==> config.mk <==
export PLATFORM = asap7
export DESIGN_NAME = controlador_lavadora_param
export DESIGN_NICKNAME = d
export VERILOG_FILES = /design/src/rtl/controlador_lavadora_pkg.sv /design/src/rtl/controlador_lavadora_temporizador.sv /design/src/rtl/controlador_lavadora_param.sv
export SDC_FILE = /design/constraint.sdc
export NUM_CORES = 1
export LEC_CHECK = 0
export BUFFER_PORTS_ARGS = -buffer_cell BUFx2_ASAP7_75t_R
export CORE_AREA = 1 1 11 11.2
export CORNER = BC
export CTS_CLUSTER_SIZE = 20
export DETAILED_ROUTE_END_ITERATION = 7
export DIE_AREA = 0 0 12 12.2
export GPL_TIMING_DRIVEN = 1
export PLACE_DENSITY_LB_ADDON = 0.2
export SLEW_MARGIN = 20
export SYNTH_ARGS = -nofsm -noshare
export SYNTH_HDL_FRONTEND = slang
export SYNTH_SLANG_ARGS = --single-unit
==> constraint.sdc <==
# times in ps, capacitances in fF
create_clock -name clk -period 220 [get_ports clk]
set_input_delay 33 -clock clk [delete_from_list [all_inputs] [get_ports clk]]
set_output_delay 33 -clock clk [all_outputs]
set_load 5 [all_outputs]
==> src/rtl/controlador_lavadora_pkg.sv <==
// Shared types and default configuration for the coin-operated washer/dryer controller.
package controlador_lavadora_pkg;

  typedef enum logic [1:0] {
    IDLE  = 2'd0,
    EVAL  = 2'd1,
    RUN   = 2'd2,
    INSUF = 2'd3
  } state_t;

  typedef enum logic [1:0] {
    NONE = 2'd0,
    SEC  = 2'd1,
    LAV  = 2'd2,
    PES  = 2'd3
  } prog_t;

  localparam int DEF_CREDIT_W = 4;
  localparam int DEF_PRICE_SEC = 3;
  localparam int DEF_PRICE_LAV = 4;
  localparam int DEF_PRICE_PES = 9;
  localparam int DEF_T_SEC = 30;
  localparam int DEF_T_LAV = 30;
  localparam int DEF_T_PES = 30;
  localparam int DEF_T_INS = 10;
  localparam int DEF_TIMER_W = 16;

endpackage

==> src/rtl/controlador_lavadora_temporizador.sv <==
// Loadable down-counter shared by the program and insufficient-payment phases.
module temporizador #(
  parameter int TIMER_W = 16
) (
  input  logic               clk,
  input  logic               reset,
  input  logic               load,
  input  logic [TIMER_W-1:0] load_val,
  input  logic               dec,
  output logic [TIMER_W-1:0] value,
  output logic               done
);

  logic [TIMER_W-1:0] count_r;

  // Load wins over decrement; the count parks at zero rather than wrapping.
  always_ff @(posedge clk or negedge reset) begin
    if (!reset) begin
      count_r <= {TIMER_W{1'b0}};
    end else if (load) begin
      count_r <= load_val;
    end else if (dec && (count_r != {TIMER_W{1'b0}})) begin
      count_r <= count_r - TIMER_W'(1);
    end else begin
      count_r <= count_r;
    end
  end

  assign value = count_r;
  assign done  = (count_r == TIMER_W'(1));

endmodule

==> src/rtl/controlador_lavadora_param.sv <==
// Coin credit, program selection and timed program/insufficient outputs.
// Optional best-fit selection with change output is enabled by defining CHANGE_EN.
module controlador_lavadora_param
  import controlador_lavadora_pkg::*;
#(
  parameter int CREDIT_W  = DEF_CREDIT_W,
  parameter int PRICE_SEC = DEF_PRICE_SEC,
  parameter int PRICE_LAV = DEF_PRICE_LAV,
  parameter int PRICE_PES = DEF_PRICE_PES,
  parameter int T_SEC     = DEF_T_SEC,
  parameter int T_LAV     = DEF_T_LAV,
  parameter int T_PES     = DEF_T_PES,
  parameter int T_INS     = DEF_T_INS,
  parameter int TIMER_W   = DEF_TIMER_W
) (
  input  logic                clk,
  input  logic                reset,
  input  logic                INTRO_MONEDAS,
  input  logic                FINALIZAR_PAGO,
  output logic                SECADO,
  output logic                LAVADO,
  output logic                LAVADO_PESADO,
  output logic                INSUFICIENTE,
  output logic                BUSY,
  output logic [CREDIT_W-1:0] CREDITO,
  output logic [CREDIT_W-1:0] CAMBIO,
  output logic                CAMBIO_VALID
);

  localparam logic [CREDIT_W-1:0] P_SEC      = CREDIT_W'(PRICE_SEC);
  localparam logic [CREDIT_W-1:0] P_LAV      = CREDIT_W'(PRICE_LAV);
  localparam logic [CREDIT_W-1:0] P_PES      = CREDIT_W'(PRICE_PES);
  localparam logic [CREDIT_W-1:0] CREDIT_MAX = {CREDIT_W{1'b1}};
  localparam logic [TIMER_W-1:0]  D_SEC      = TIMER_W'(T_SEC);
  localparam logic [TIMER_W-1:0]  D_LAV      = TIMER_W'(T_LAV);
  localparam logic [TIMER_W-1:0]  D_PES      = TIMER_W'(T_PES);
  localparam logic [TIMER_W-1:0]  D_INS      = TIMER_W'(T_INS);

  state_t              state_r, state_nx_s;
  prog_t               prog_r, prog_nx_s, sel_s;
  logic [CREDIT_W-1:0] credit_r, credit_nx_s;
  logic                coin_prev_r, coin_edge_s;
  logic                sec_r, lav_r, pes_r, ins_r, ins_nx_s, busy_r;
  logic [TIMER_W-1:0]  dur_s, timer_val_s;
  logic                load_s, dec_s, timer_done_s, expire_s;

  assign coin_edge_s = INTRO_MONEDAS & ~coin_prev_r;
  assign load_s      = (state_r == EVAL);
  assign dec_s       = (state_r == RUN) || (state_r == INSUF);
  // A zero count is treated as expiry so a corrupted timer cannot stall the machine.
  assign expire_s    = timer_done_s || (timer_val_s == {TIMER_W{1'b0}});

  temporizador #(.TIMER_W(TIMER_W)) u_temporizador (
    .clk      (clk),
    .reset    (reset),
    .load     (load_s),
    .load_val (dur_s),
    .dec      (dec_s),
    .value    (timer_val_s),
    .done     (timer_done_s)
  );

  // Program chosen from the current credit, and the duration it runs for.
  always_comb begin
    sel_s = NONE;
`ifdef CHANGE_EN
    if (credit_r >= P_PES) sel_s = PES;
    else if (credit_r >= P_LAV) sel_s = LAV;
    else if (credit_r >= P_SEC) sel_s = SEC;
    else sel_s = NONE;
`else
    if (credit_r == P_PES) sel_s = PES;
    else if (credit_r == P_LAV) sel_s = LAV;
    else if (credit_r == P_SEC) sel_s = SEC;
    else sel_s = NONE;
`endif
    case (sel_s)
      SEC:     dur_s = D_SEC;
      LAV:     dur_s = D_LAV;
      PES:     dur_s = D_PES;
      default: dur_s = D_INS;
    endcase
  end

  // Next-state, credit and output-request logic.
  always_comb begin
    state_nx_s  = state_r;
    credit_nx_s = credit_r;
    prog_nx_s   = prog_r;
    ins_nx_s    = ins_r;
    case (state_r)
      IDLE: begin
        if (coin_edge_s) begin
          credit_nx_s = (credit_r == CREDIT_MAX) ? credit_r : credit_r + CREDIT_W'(1);
        end else if (FINALIZAR_PAGO) begin
          state_nx_s = EVAL;
        end else begin
          state_nx_s = IDLE;
        end
      end
      EVAL: begin
        if (sel_s != NONE) begin
          state_nx_s = RUN;
          prog_nx_s  = sel_s;
        end else begin
          state_nx_s = INSUF;
          ins_nx_s   = 1'b1;
        end
      end
      RUN: begin
        if (expire_s) begin
          state_nx_s  = IDLE;
          prog_nx_s   = NONE;
          credit_nx_s = {CREDIT_W{1'b0}};
        end else begin
          state_nx_s = RUN;
        end
      end
      INSUF: begin
        if (expire_s) begin
          state_nx_s = IDLE;
          ins_nx_s   = 1'b0;
        end else begin
          state_nx_s = INSUF;
        end
      end
      default: begin
        state_nx_s = IDLE;
        prog_nx_s  = NONE;
        ins_nx_s   = 1'b0;
      end
    endcase
  end

  // State, credit and registered outputs.
  always_ff @(posedge clk or negedge reset) begin
    if (!reset) begin
      state_r     <= IDLE;
      prog_r      <= NONE;
      credit_r    <= {CREDIT_W{1'b0}};
      coin_prev_r <= 1'b0;
      sec_r       <= 1'b0;
      lav_r       <= 1'b0;
      pes_r       <= 1'b0;
      ins_r       <= 1'b0;
      busy_r      <= 1'b0;
    end else begin
      state_r     <= state_nx_s;
      prog_r      <= prog_nx_s;
      credit_r    <= credit_nx_s;
      coin_prev_r <= INTRO_MONEDAS;
      sec_r       <= (prog_nx_s == SEC);
      lav_r       <= (prog_nx_s == LAV);
      pes_r       <= (prog_nx_s == PES);
      ins_r       <= ins_nx_s;
      busy_r      <= (state_nx_s != IDLE);
    end
  end

`ifdef CHANGE_EN
  logic [CREDIT_W-1:0] price_s, cambio_r;
  logic                cambio_valid_r;

  // Price of the program picked by the best-fit selector.
  always_comb begin
    case (sel_s)
      SEC:     price_s = P_SEC;
      LAV:     price_s = P_LAV;
      PES:     price_s = P_PES;
      default: price_s = {CREDIT_W{1'b0}};
    endcase
  end

  // Change is strobed once, on the edge that enters RUN.
  always_ff @(posedge clk or negedge reset) begin
    if (!reset) begin
      cambio_r       <= {CREDIT_W{1'b0}};
      cambio_valid_r <= 1'b0;
    end else if ((state_r == EVAL) && (sel_s != NONE)) begin
      cambio_r       <= credit_r - price_s;
      cambio_valid_r <= 1'b1;
    end else begin
      cambio_r       <= {CREDIT_W{1'b0}};
      cambio_valid_r <= 1'b0;
    end
  end

  assign CAMBIO       = cambio_r;
  assign CAMBIO_VALID = cambio_valid_r;
`else
  assign CAMBIO       = {CREDIT_W{1'b0}};
  assign CAMBIO_VALID = 1'b0;
`endif

  assign SECADO        = sec_r;
  assign LAVADO        = lav_r;
  assign LAVADO_PESADO = pes_r;
  assign INSUFICIENTE  = ins_r;
  assign BUSY          = busy_r;
  assign CREDITO       = credit_r;

endmodule

Yosys cells after proc, flatten, opt, wreduce, memory -nomap -nowiden
Cells that the tools add are included.

Flip-flop bits (word level): 30. Output and inout bits: 14. Logic and storage cells: 69. Bits of input ports: 4.

Reductions and logical operators: 14. Add/sub/neg operators: 2. Multiplexer cells: 22. Bitwise logic cells: 2. Equality and inequality tests: 19.

Operators by type and width (count): $mux W16 (2); $eq A16 B1 Y1 const B (1); $logic_not A16 Y1 (1); $reduce_bool A16 Y1 (1); $sub A16 B1 Y16 const B (1); $mux W2 (7); $eq A2 B2 Y1 const B (6); $mux W4 (3); $ne A2 B2 Y1 const B (5); $reduce_bool A2 Y1 (5); $eq A4 B4 Y1 const B (2); $pmux W2 S4 (1); $pmux W4 S2 (1); $eq A2 B1 Y1 const B (3); $mux W1 (5); $mux W5 (1); $add A4 B1 Y4 const B (1); $eq A4 B2 Y1 const B (1); $eq A4 B3 Y1 const B (1); $pmux W2 S2 (1); $reduce_and A4 Y1 (1); $reduce_and A3 Y1 (1); $reduce_or A3 Y1 (1); $logic_not A2 Y1 (1); 5 further kinds (6).

Logic depth before layout (Yosys ltp)
Gate-level depths: netlist of run 1.

Word-level depth: 8. Mapped depth: 7.

Hierarchy
A second synthesis of run 1 with hierarchy kept.

Cells, all modules: 212. Area, all modules: 28.898 µm².

By module, submodules not included: temporizador (seq. area each 6.065 µm², instances 1, cells an instance 124, area an instance 16.752 µm²); controlador_lavadora_param (seq. area each 5.307 µm², instances 1, cells an instance 88, area an instance 12.145 µm²).

Worst setup path before layout of run 1
No wires, ideal clock.

Path kind: reg-to-reg. Start point: reg u_temporizador.count_r[1], in the netlist u_temporizador.value[1]. End point: reg u_temporizador.count_r[11], in the netlist u_temporizador.value[11]. Setup time: 14.6 ps. Period minus slack after synthesis: 191.9 ps. Stages on the path, launching flop included: 6. Slack: 28.1 ps. Arrival: 177.2 ps. Data required time: 205.4 ps. Cell sequence: DFFASRHQNx1 AND4x1 AND3x1 AND4x1 AND4x2 AO21x2.

Longest elaborated chain between the ends: 3.

Ends and longest elaborated chain: from (decl) (RTL line controlador_lavadora_temporizador.sv:14) `logic [TIMER_W-1:0] count_r;`; from (signal assigned) (RTL line controlador_lavadora_temporizador.sv:19) `count_r <= {TIMER_W{1'b0}};`; from (signal assigned) (RTL line controlador_lavadora_temporizador.sv:21) `count_r <= load_val;`; from (signal assigned) (RTL line controlador_lavadora_temporizador.sv:23) `count_r <= count_r - TIMER_W'(1);`; $sub A16 B1 Y16 / $reduce_bool A16 Y1 (equally long branches) (RTL line controlador_lavadora_temporizador.sv:23, controlador_lavadora_temporizador.sv:22); $mux W16 / $logic_and A1 B1 Y1 (equally long branches) (RTL line controlador_lavadora_temporizador.sv:22) `end else if (dec && (count_r != {TIMER_W{1'b0}})) begin`; $mux W16 / $reduce_bool A2 Y1 (equally long branches).

Parallel ways exist; a longest one is shown, timed or not. The select of a mux whose other input is x is not followed. A chain may end at the register's enable or synchronous reset.

Worst setup path in the final report of run 1
Start point: reg u_temporizador.count_r[11], in the netlist u_temporizador.value[11]. End point: reg lav_r, in the netlist LAVADO.

Longest elaborated chain between the ends: 5.

Ends and longest elaborated chain: $eq A16 B1 Y1 / $logic_not A16 Y1 (equally long branches) (RTL line controlador_lavadora_temporizador.sv:30, controlador_lavadora_param.sv:51); $logic_or A1 B1 Y1 (*) (RTL line controlador_lavadora_param.sv:51) `assign expire_s = timer_done_s || (timer_val_s == {TIMER_W{1'b0}});`; $mux W2 (*) (RTL line controlador_lavadora_param.sv:111) `if (expire_s) begin`; $pmux W2 S2 (*) (RTL line controlador_lavadora_param.sv:91) `case (state_r)`; $eq A2 B2 Y1 (*) (RTL line controlador_lavadora_param.sv:153) `lav_r <= (prog_nx_s == LAV);`; to (signal assigned) (RTL line controlador_lavadora_param.sv:153); to (decl) (RTL line controlador_lavadora_param.sv:43) `logic sec_r, lav_r, pes_r, ins_r, ins_nx_s, busy_r;`.

Every way passes the cells marked *; elsewhere a longest branch is shown, timed or not.

==> impl_metrics.yaml, run 1 <==
run_status:
  status: "complete, no violations"
global_routing:
  grt_use_m3_pct: 7.59
  grt_max_degree: 31
  grt-ovfl-total: 0
  top_usage_layer: "M2"
  grt_pass1_wl_um: 750
  grtUsagem4_pct: 1.31
  grt_pass1_vias: 1608
  track_usage_pct: 3.98
  grtUsagem2_pct: 8.74
pwr:
  vdd_drop_max_uv: 5260
  pwr-share-clk_pct: 16.8
  p_switching_w: 0.000385
  pwr-share-seq_pct: 32.4
  swShare_pct: 40.5
  intPower_w: 0.000567
  power_per_cell_area_nw_per_um2: 32200
  leakage_nw: 14.6
  combinationalPowerShare_pct: 50.8
  total_power_w: 0.000952
timing:
  maxSlewViolCount: 0
  slew_headroom_pct: 68.7
  fin_ws_ps: 20.6
  finalCritPeriodShare_pct: 90.6
  worstMarginPinSlew_ps: 100
  fin_setup_tns_ps: 0
  rsz0062_at_grt: "false"
  fmax_mhz: 5010
  period_needed_ps: 199
  setup_viol: 0
  skew_ps: 3.76
  hold_viol_final: 0
die:
  die_h_um: 12.2
  die_x_um: 12
  coreArea_um2: 99.3
  io_pins: 18
  start_util_pct: 24.3
  die-area_um2: 146
  num_rows: 37
logic_synthesis:
  netlist.top_cell.by_area: "DFFASRHQNx1"
  yosysMostFrequentCell: "DFFASRHQNx1"
  netlist_area_um2: 24.1
  synthAdderAreaFrac_pct: 0
  synth_ff_type: "DFFASRHQNx1"
  synth.top_cell.area_share_pct: 47.2
  avgSynthCellArea_um2: 0.143
  ys_warn_count: 1
  netlist_instances: 169
  synth_compound_area_share_pct: 13.7
  synth.area.top_cells: "DFFASRHQNx1 47%, AND3x1 4.7%, AND2x2 4.4%, AND4x1 3.8%, OA211x2 3.4%"
  synth-xor-area-share_pct: 2.00
  synth_seq_cells: 30
  ys_async_sr_fraction_pct: 100
  ys_seq_area_share_pct: 47.2
  ys_top_cells_by_count: "30 x DFFASRHQNx1, 18 x INVx1, 13 x AND3x1"
  synth_comb_area_leader: "simple AND/OR/NAND/NOR gates"
  synthSimpleGateAreaFrac_pct: 29.1
  ys_types: 34
drt:
  num_vias: 1661
  first_iter_violations: 24
  drtAntennaViolNets: 0
  drc: 0
  drt_wl_total_um: 441
  wire_per_inst_um: 1.48
  drt-pass1-iter-count: 3
  viasPerCell: 5.59
layout:
  post-route-util_pct: 29.8
  fin_nets: 226
  num-fill-cells: 505
  n_antenna_cell: 0
  drive_gt1_share_pct: 32.7
  multiInputGateArea_um2: 10.8
  register_area_um2: 11.4
  syn2layout_area_growth_pct: 22.6
place:
  pre_cts_slack_ps: 26.0
  gp_congestion: 0.504
  io_buffers: 12
  post-dp-hpwl_um: 318
worst_setup_path:
  slowest_delay_ps: 54
  end_kind: "flop"
  crit_cells: 5
  critPathSlowestCell: "DFFASRHQNx1"
  required_ps: 244
  crit_buf_inv: 0
  cp-start-kind: "flop"
  cp_top_family: "simple AND/OR/NAND/NOR gates"
  criticalPathCategory: "reg -> reg"
  worst-path-max-fanout: 5
  cp_cell_sequence: "AND5x2 -> AND4x2 -> AO21x2 -> OA21x2 -> AND2x2"
  worst-r2r-cell-count: 5
  arrival_ps: 223
clock_network:
  clk_pin_slew_ps: 22
  clk_latency_ps: 38
  ctsHtreeMaxLevel: 2
  post_cts.repair.setup_buffers: 0
  clock_sinks: 30
  cts_root_buf: "BUFx2"
  numCtsBuffers: 5
  cts_tree: "done"
  clock_path_buffers: 2
  cts.repair.resized: 0
run:
  maxCapViolations: 0
min_path:
  min_path_type: "in -> async"
==> worst reg2reg max path: stages, from the launching register on <==
cell and delay, ps:
DFFASRHQNx1 54, AND5x2 39, AND4x2 35, AO21x2 20, OA21x2 22, AND2x2 16
==> cell type report <==
class	count	area share, %
flip-flops and latches	30	38.5
multi-input cells	105	36.5
well taps	74	7.31
repair buffers	22	5.87
tie cells	35	5.18
inverters	23	3.75
clock buffers	8	2.86
==> routing by layer <==
layer / vias to the layer above / wire length, um
M5: 0 / 19
M1: 649 / -
M6: 0 / 0
M3: 55 / 209
M7: - / 0
M4: 16 / 18
M2: 941 / 193
==> kinds of logic after synthesis <==
kind of cell,after synthesis
other,2
buffers and inverters,32
AO/OA/AOI/OAI,30
XOR/XNOR,3
AND/OR/NAND/NOR,72
flip-flops,30
==> registers in the layout (all words and copies together), names as in the netlist, 2 cells and up <==
name and cells:
u_temporizador.value 16, CREDITO 4, prog_r 2, state_r 2
==> cells in the final DEF, fill, tap and decap left out, types with 9 or more instances in the layout <==
master       synthesis  layout
AND3x1              13      13
BUFx2                7      19
INVx1               18      18
OR3x1                9       9
DFFASRHQNx1         30      30
NAND2x1              9       9
TIEHIx1              1      30
AND2x2              12      12
AND4x1               9       9
BUFx3                1       9
==> through the flow <==
stage	hold slack [ps]	instances	area (um2)
6_report	6.47	297	29.5
5_1_grt	3.59	297	29.5
4_1_cts	4.95	297	29.5
3_5_place_dp	37.0	288	28.6
3_3_place_gp	36.8	288	28.6
2_1_floorplan	16.1	202	25.5
==> what timing repair did <==
item / 4_1_cts / 5_1_grt
hold buffers: 1 / 0
hold endpoints to repair: 1 / 0
setup endpoints to repair: 0 / 0
==> path summary, 6_finish.rpt <==
path                                     startpoint                        to  slack [ps]
setup / recovery           u_temporizador.value[11]                    LAVADO          21
hold / removal                                reset  u_temporizador.value[10]           6
setup reg to reg           u_temporizador.value[11]                    LAVADO          21
hold reg to reg            u_temporizador.value[15]  u_temporizador.value[15]          40
max in group asynchronous                     reset                    SECADO         189
min in group clk                      INTRO_MONEDAS               coin_prev_r           7
==> power by group through the flow <==
stage | Sequential (W) | Clock (W) | Combinational, W
floorplan | 0.000313 | 0 | 0.000401
global placement | 0.000315 | 0 | 0.000485
detailed placement | 0.000315 | 0 | 0.000483
CTS | 0.000309 | 0.000164 | 0.000485
global route | 0.000314 | 0.000171 | 0.000511
finish | 0.000309 | 0.000160 | 0.000484
No activity file was read; power rests on OpenSTA's default activity.
==> run 2, diff against run 1 <==
ABC_AREA = 1   (was unset)
CORE_AREA = 1 1 12 12.2   (was 1 1 11 11.2)
DIE_AREA = 0 0 13 13.2   (was 0 0 12 12.2)
==> run 2 against run 1 <==
  * Final area is 20% higher
  * Die area is 17% higher
  * Critical path depth is 2 higher
  * Highest routed layer unchanged
  * Clock skew is 1.2 ps lower
  * Via count is 12% higher
  * Synthesized cell count is 33% higher
  * Clock power is 19% higher
  * Area after synthesis is 22% higher
  * Largest cell class is now multi-input combinational cells
  * Routed wire length is 16% higher
  * Non-clock buffer count is 2 higher
  * Flip-flop and latch count stayed put
  * Largest power group unchanged
  * Register-to-register slack worse by 4 ps
==> impl_metrics.yaml, run 2 <==
run_status:
  status: "complete, no violations"
drt:
  drc: 0
  first_iter_violations: 36
  wire_per_inst_um: 1.41
  num_vias: 1859
  drtAntennaViolNets: 0
  drt-pass1-iter-count: 3
  viasPerCell: 5.12
  drt_wl_total_um: 511
logic_synthesis:
  ys_warn_count: 1
  ys_async_sr_fraction_pct: 100
  synth.area.top_cells: "DFFASRHQNx1 39%, OAI21x1 9.5%, NAND2x1 8.0%, NOR2x1 7.2%, AND2x2 5.7%"
  synth_seq_cells: 30
  synth.top_cell.area_share_pct: 38.7
  ys_seq_area_share_pct: 38.7
  synth_ff_type: "DFFASRHQNx1"
  yosysMostFrequentCell: "INVx1"
  avgSynthCellArea_um2: 0.131
  ys_types: 27
  ys_top_cells_by_count: "34 x INVx1, 30 x DFFASRHQNx1, 27 x NAND2x1"
  netlist_instances: 224
  netlist_area_um2: 29.4
  netlist.top_cell.by_area: "DFFASRHQNx1"
layout:
  drive_gt1_share_pct: 26.3
  n_antenna_cell: 0
  num-fill-cells: 606
  final_area_um2: 35.5
  fin_cells: 363
  final_cell_mix: "34 x INVx1, 30 x DFFASRHQNx1, 30 x TIEHIx1"
  largest_register_ffs: 16
  syn2layout_area_growth_pct: 21.1
  fin_nets: 285
  layout_commonest_cell: "INVx1"
timing:
  period_needed_ps: 204
  fin_setup_tns_ps: 0
  finalCritPeriodShare_pct: 92.6
  rsz0062_at_grt: "false"
  maxSlewViolCount: 0
  fmax_mhz: 4910
  setup_viol: 0
  slew_headroom_pct: 69.0
  skew_ps: 2.54
  hold_viol_final: 0
  worstMarginPinSlew_ps: 99.3
  fin_ws_ps: 16.3
global_routing:
  grt_pass1_wl_um: 861
  grt_pass1_vias: 1792
  track_usage_pct: 3.93
  grt_max_degree: 31
  grt-ovfl-total: 0
die:
  coreArea_um2: 121
  start_util_pct: 24.2
  io_pins: 18
  die_x_um: 13
  die-area_um2: 172
  die_h_um: 13.2
  num_rows: 41
pwr:
  power_per_cell_area_nw_per_um2: 35400
  vdd_drop_max_uv: 10800
  leakage_nw: 18.3
place:
  gp_congestion: 0.513
  place_area_um2: 34.5
  placed_cells: 355
  pre_cts_slack_ps: 17.9
  post-dp-hpwl_um: 400
  io_buffers: 12
worst_setup_path:
  reg2reg_slack_ps: 16
  cp-start-kind: "flop"
  end_kind: "flop"
  reg2reg_from: "u_temporizador.value[5]"
  criticalPathCategory: "reg -> reg"
  critPathCapture: "u_temporizador.value[1]"
  worstSetupStartpoint: "u_temporizador.value[5]"
  arrival_ps: 231
  worst-r2r-cell-count: 7
  required_ps: 247
  worst-path-max-fanout: 6
  reg2reg_to: "u_temporizador.value[1]"
clock_network:
  cts_tree: "done"
  clock_sinks: 30
  clock_path_buffers: 2
  cts_root_buf: "BUFx4"
  clk_pin_slew_ps: 16
  numCtsBuffers: 5
  ctsHtreeMaxLevel: 2
  post_cts.repair.setup_buffers: 0
  clk_latency_ps: 41
  cts.repair.resized: 0
  holdBufCountCts: 1
min_path:
  min_path_type: "in -> reg"
  hold_path_depth: 2
run:
  maxCapViolations: 0
==> run 2: cell count changes after synthesis, sizes merged, moves of 13 or more <==
cell,before,now
NAND2,9,35
OAI21,0,24
NOR2,6,28
AND4,13,0
INV,23,37
==> run 2: power by group <==
part | leakage (nW) | internal, W | switching [W]
Combinational | 14.2 | 0.000275 | 0.000453
Sequential | 3.27 | 0.000266 | 0.0000739
Clock | 0.837 | 0.000115 | 0.0000743
==> run 2: worst min-delay path by stage <==
stage	startpoint	endpoint	slack, ps
final	INTRO_MONEDAS	coin_prev_r	2
after global routing	INTRO_MONEDAS	coin_prev_r	0.9
after CTS	INTRO_MONEDAS	coin_prev_r	2
after detailed placement	INTRO_MONEDAS	coin_prev_r	35
after global placement	INTRO_MONEDAS	coin_prev_r	35
after floorplan	reset	BUSY	16
==> run 2: worst max-delay path: stages, from the launching register on <==
cell	delay, ps
DFFASRHQNx1	55
NAND2x2	17
NOR2x2	17
NAND2x2	21
OAI21x1	27
BUFx3	25
OA21x2	18
NAND2x1	8
==> run 2: metal layers <==
metal | global-route usage (%) | up-vias | wire (um)
M7 | 0 | - | 0
M6 | 0 | 0 | 0
M5 | 0.919 | 0 | 9
M4 | 1.34 | 14 | 22
M3 | 7.60 | 44 | 252
M2 | 9.40 | 1032 | 227
M1 | - | 769 | -
==> run 2: cells by family (layout without fill, tap and decap cells) <==
| family | after synthesis | count (layout) | share of synthesized area, % |
|---|---|---|---|
| flip-flops | 30 | 30 | 38.7 |
| XOR/XNOR | 2 | 2 | 1.09 |
| other | 2 | 35 | 0.298 |
| AO/OA/AOI/OAI | 49 | 49 | 19.2 |
| buffers and inverters | 44 | 68 | 7.55 |
| AND/OR/NAND/NOR | 97 | 97 | 33.1 |
==> run 2: final cells by class <==
| type | count | area (um2) | area share (%) |
|---|---|---|---|
| clock buffers | 7 | 0.977 | 2.75 |
| inverters | 37 | 1.69 | 4.76 |
| multi-input cells | 148 | 15.7 | 44.1 |
| flip-flops and latches | 30 | 11.4 | 32.0 |
| well taps | 82 | 2.39 | 6.73 |
| tie cells | 35 | 1.53 | 4.31 |
| repair buffers | 24 | 1.91 | 5.37 |
==> run 2: through the flow <==
| step | total power (W) | hold slack (ps) | util [%] |
|---|---|---|---|
| 2_1_floorplan | 0.000961 | 16.1 | - |
| 3_3_place_gp | 0.00108 | 35.4 | 28.4 |
| 3_5_place_dp | 0.00108 | 35.3 | 28.4 |
| 4_1_cts | 0.00127 | 2.12 | 29.3 |
| 5_1_grt | 0.00131 | 0.925 | 29.3 |
| 6_report | 0.00126 | 2.13 | 29.3 |
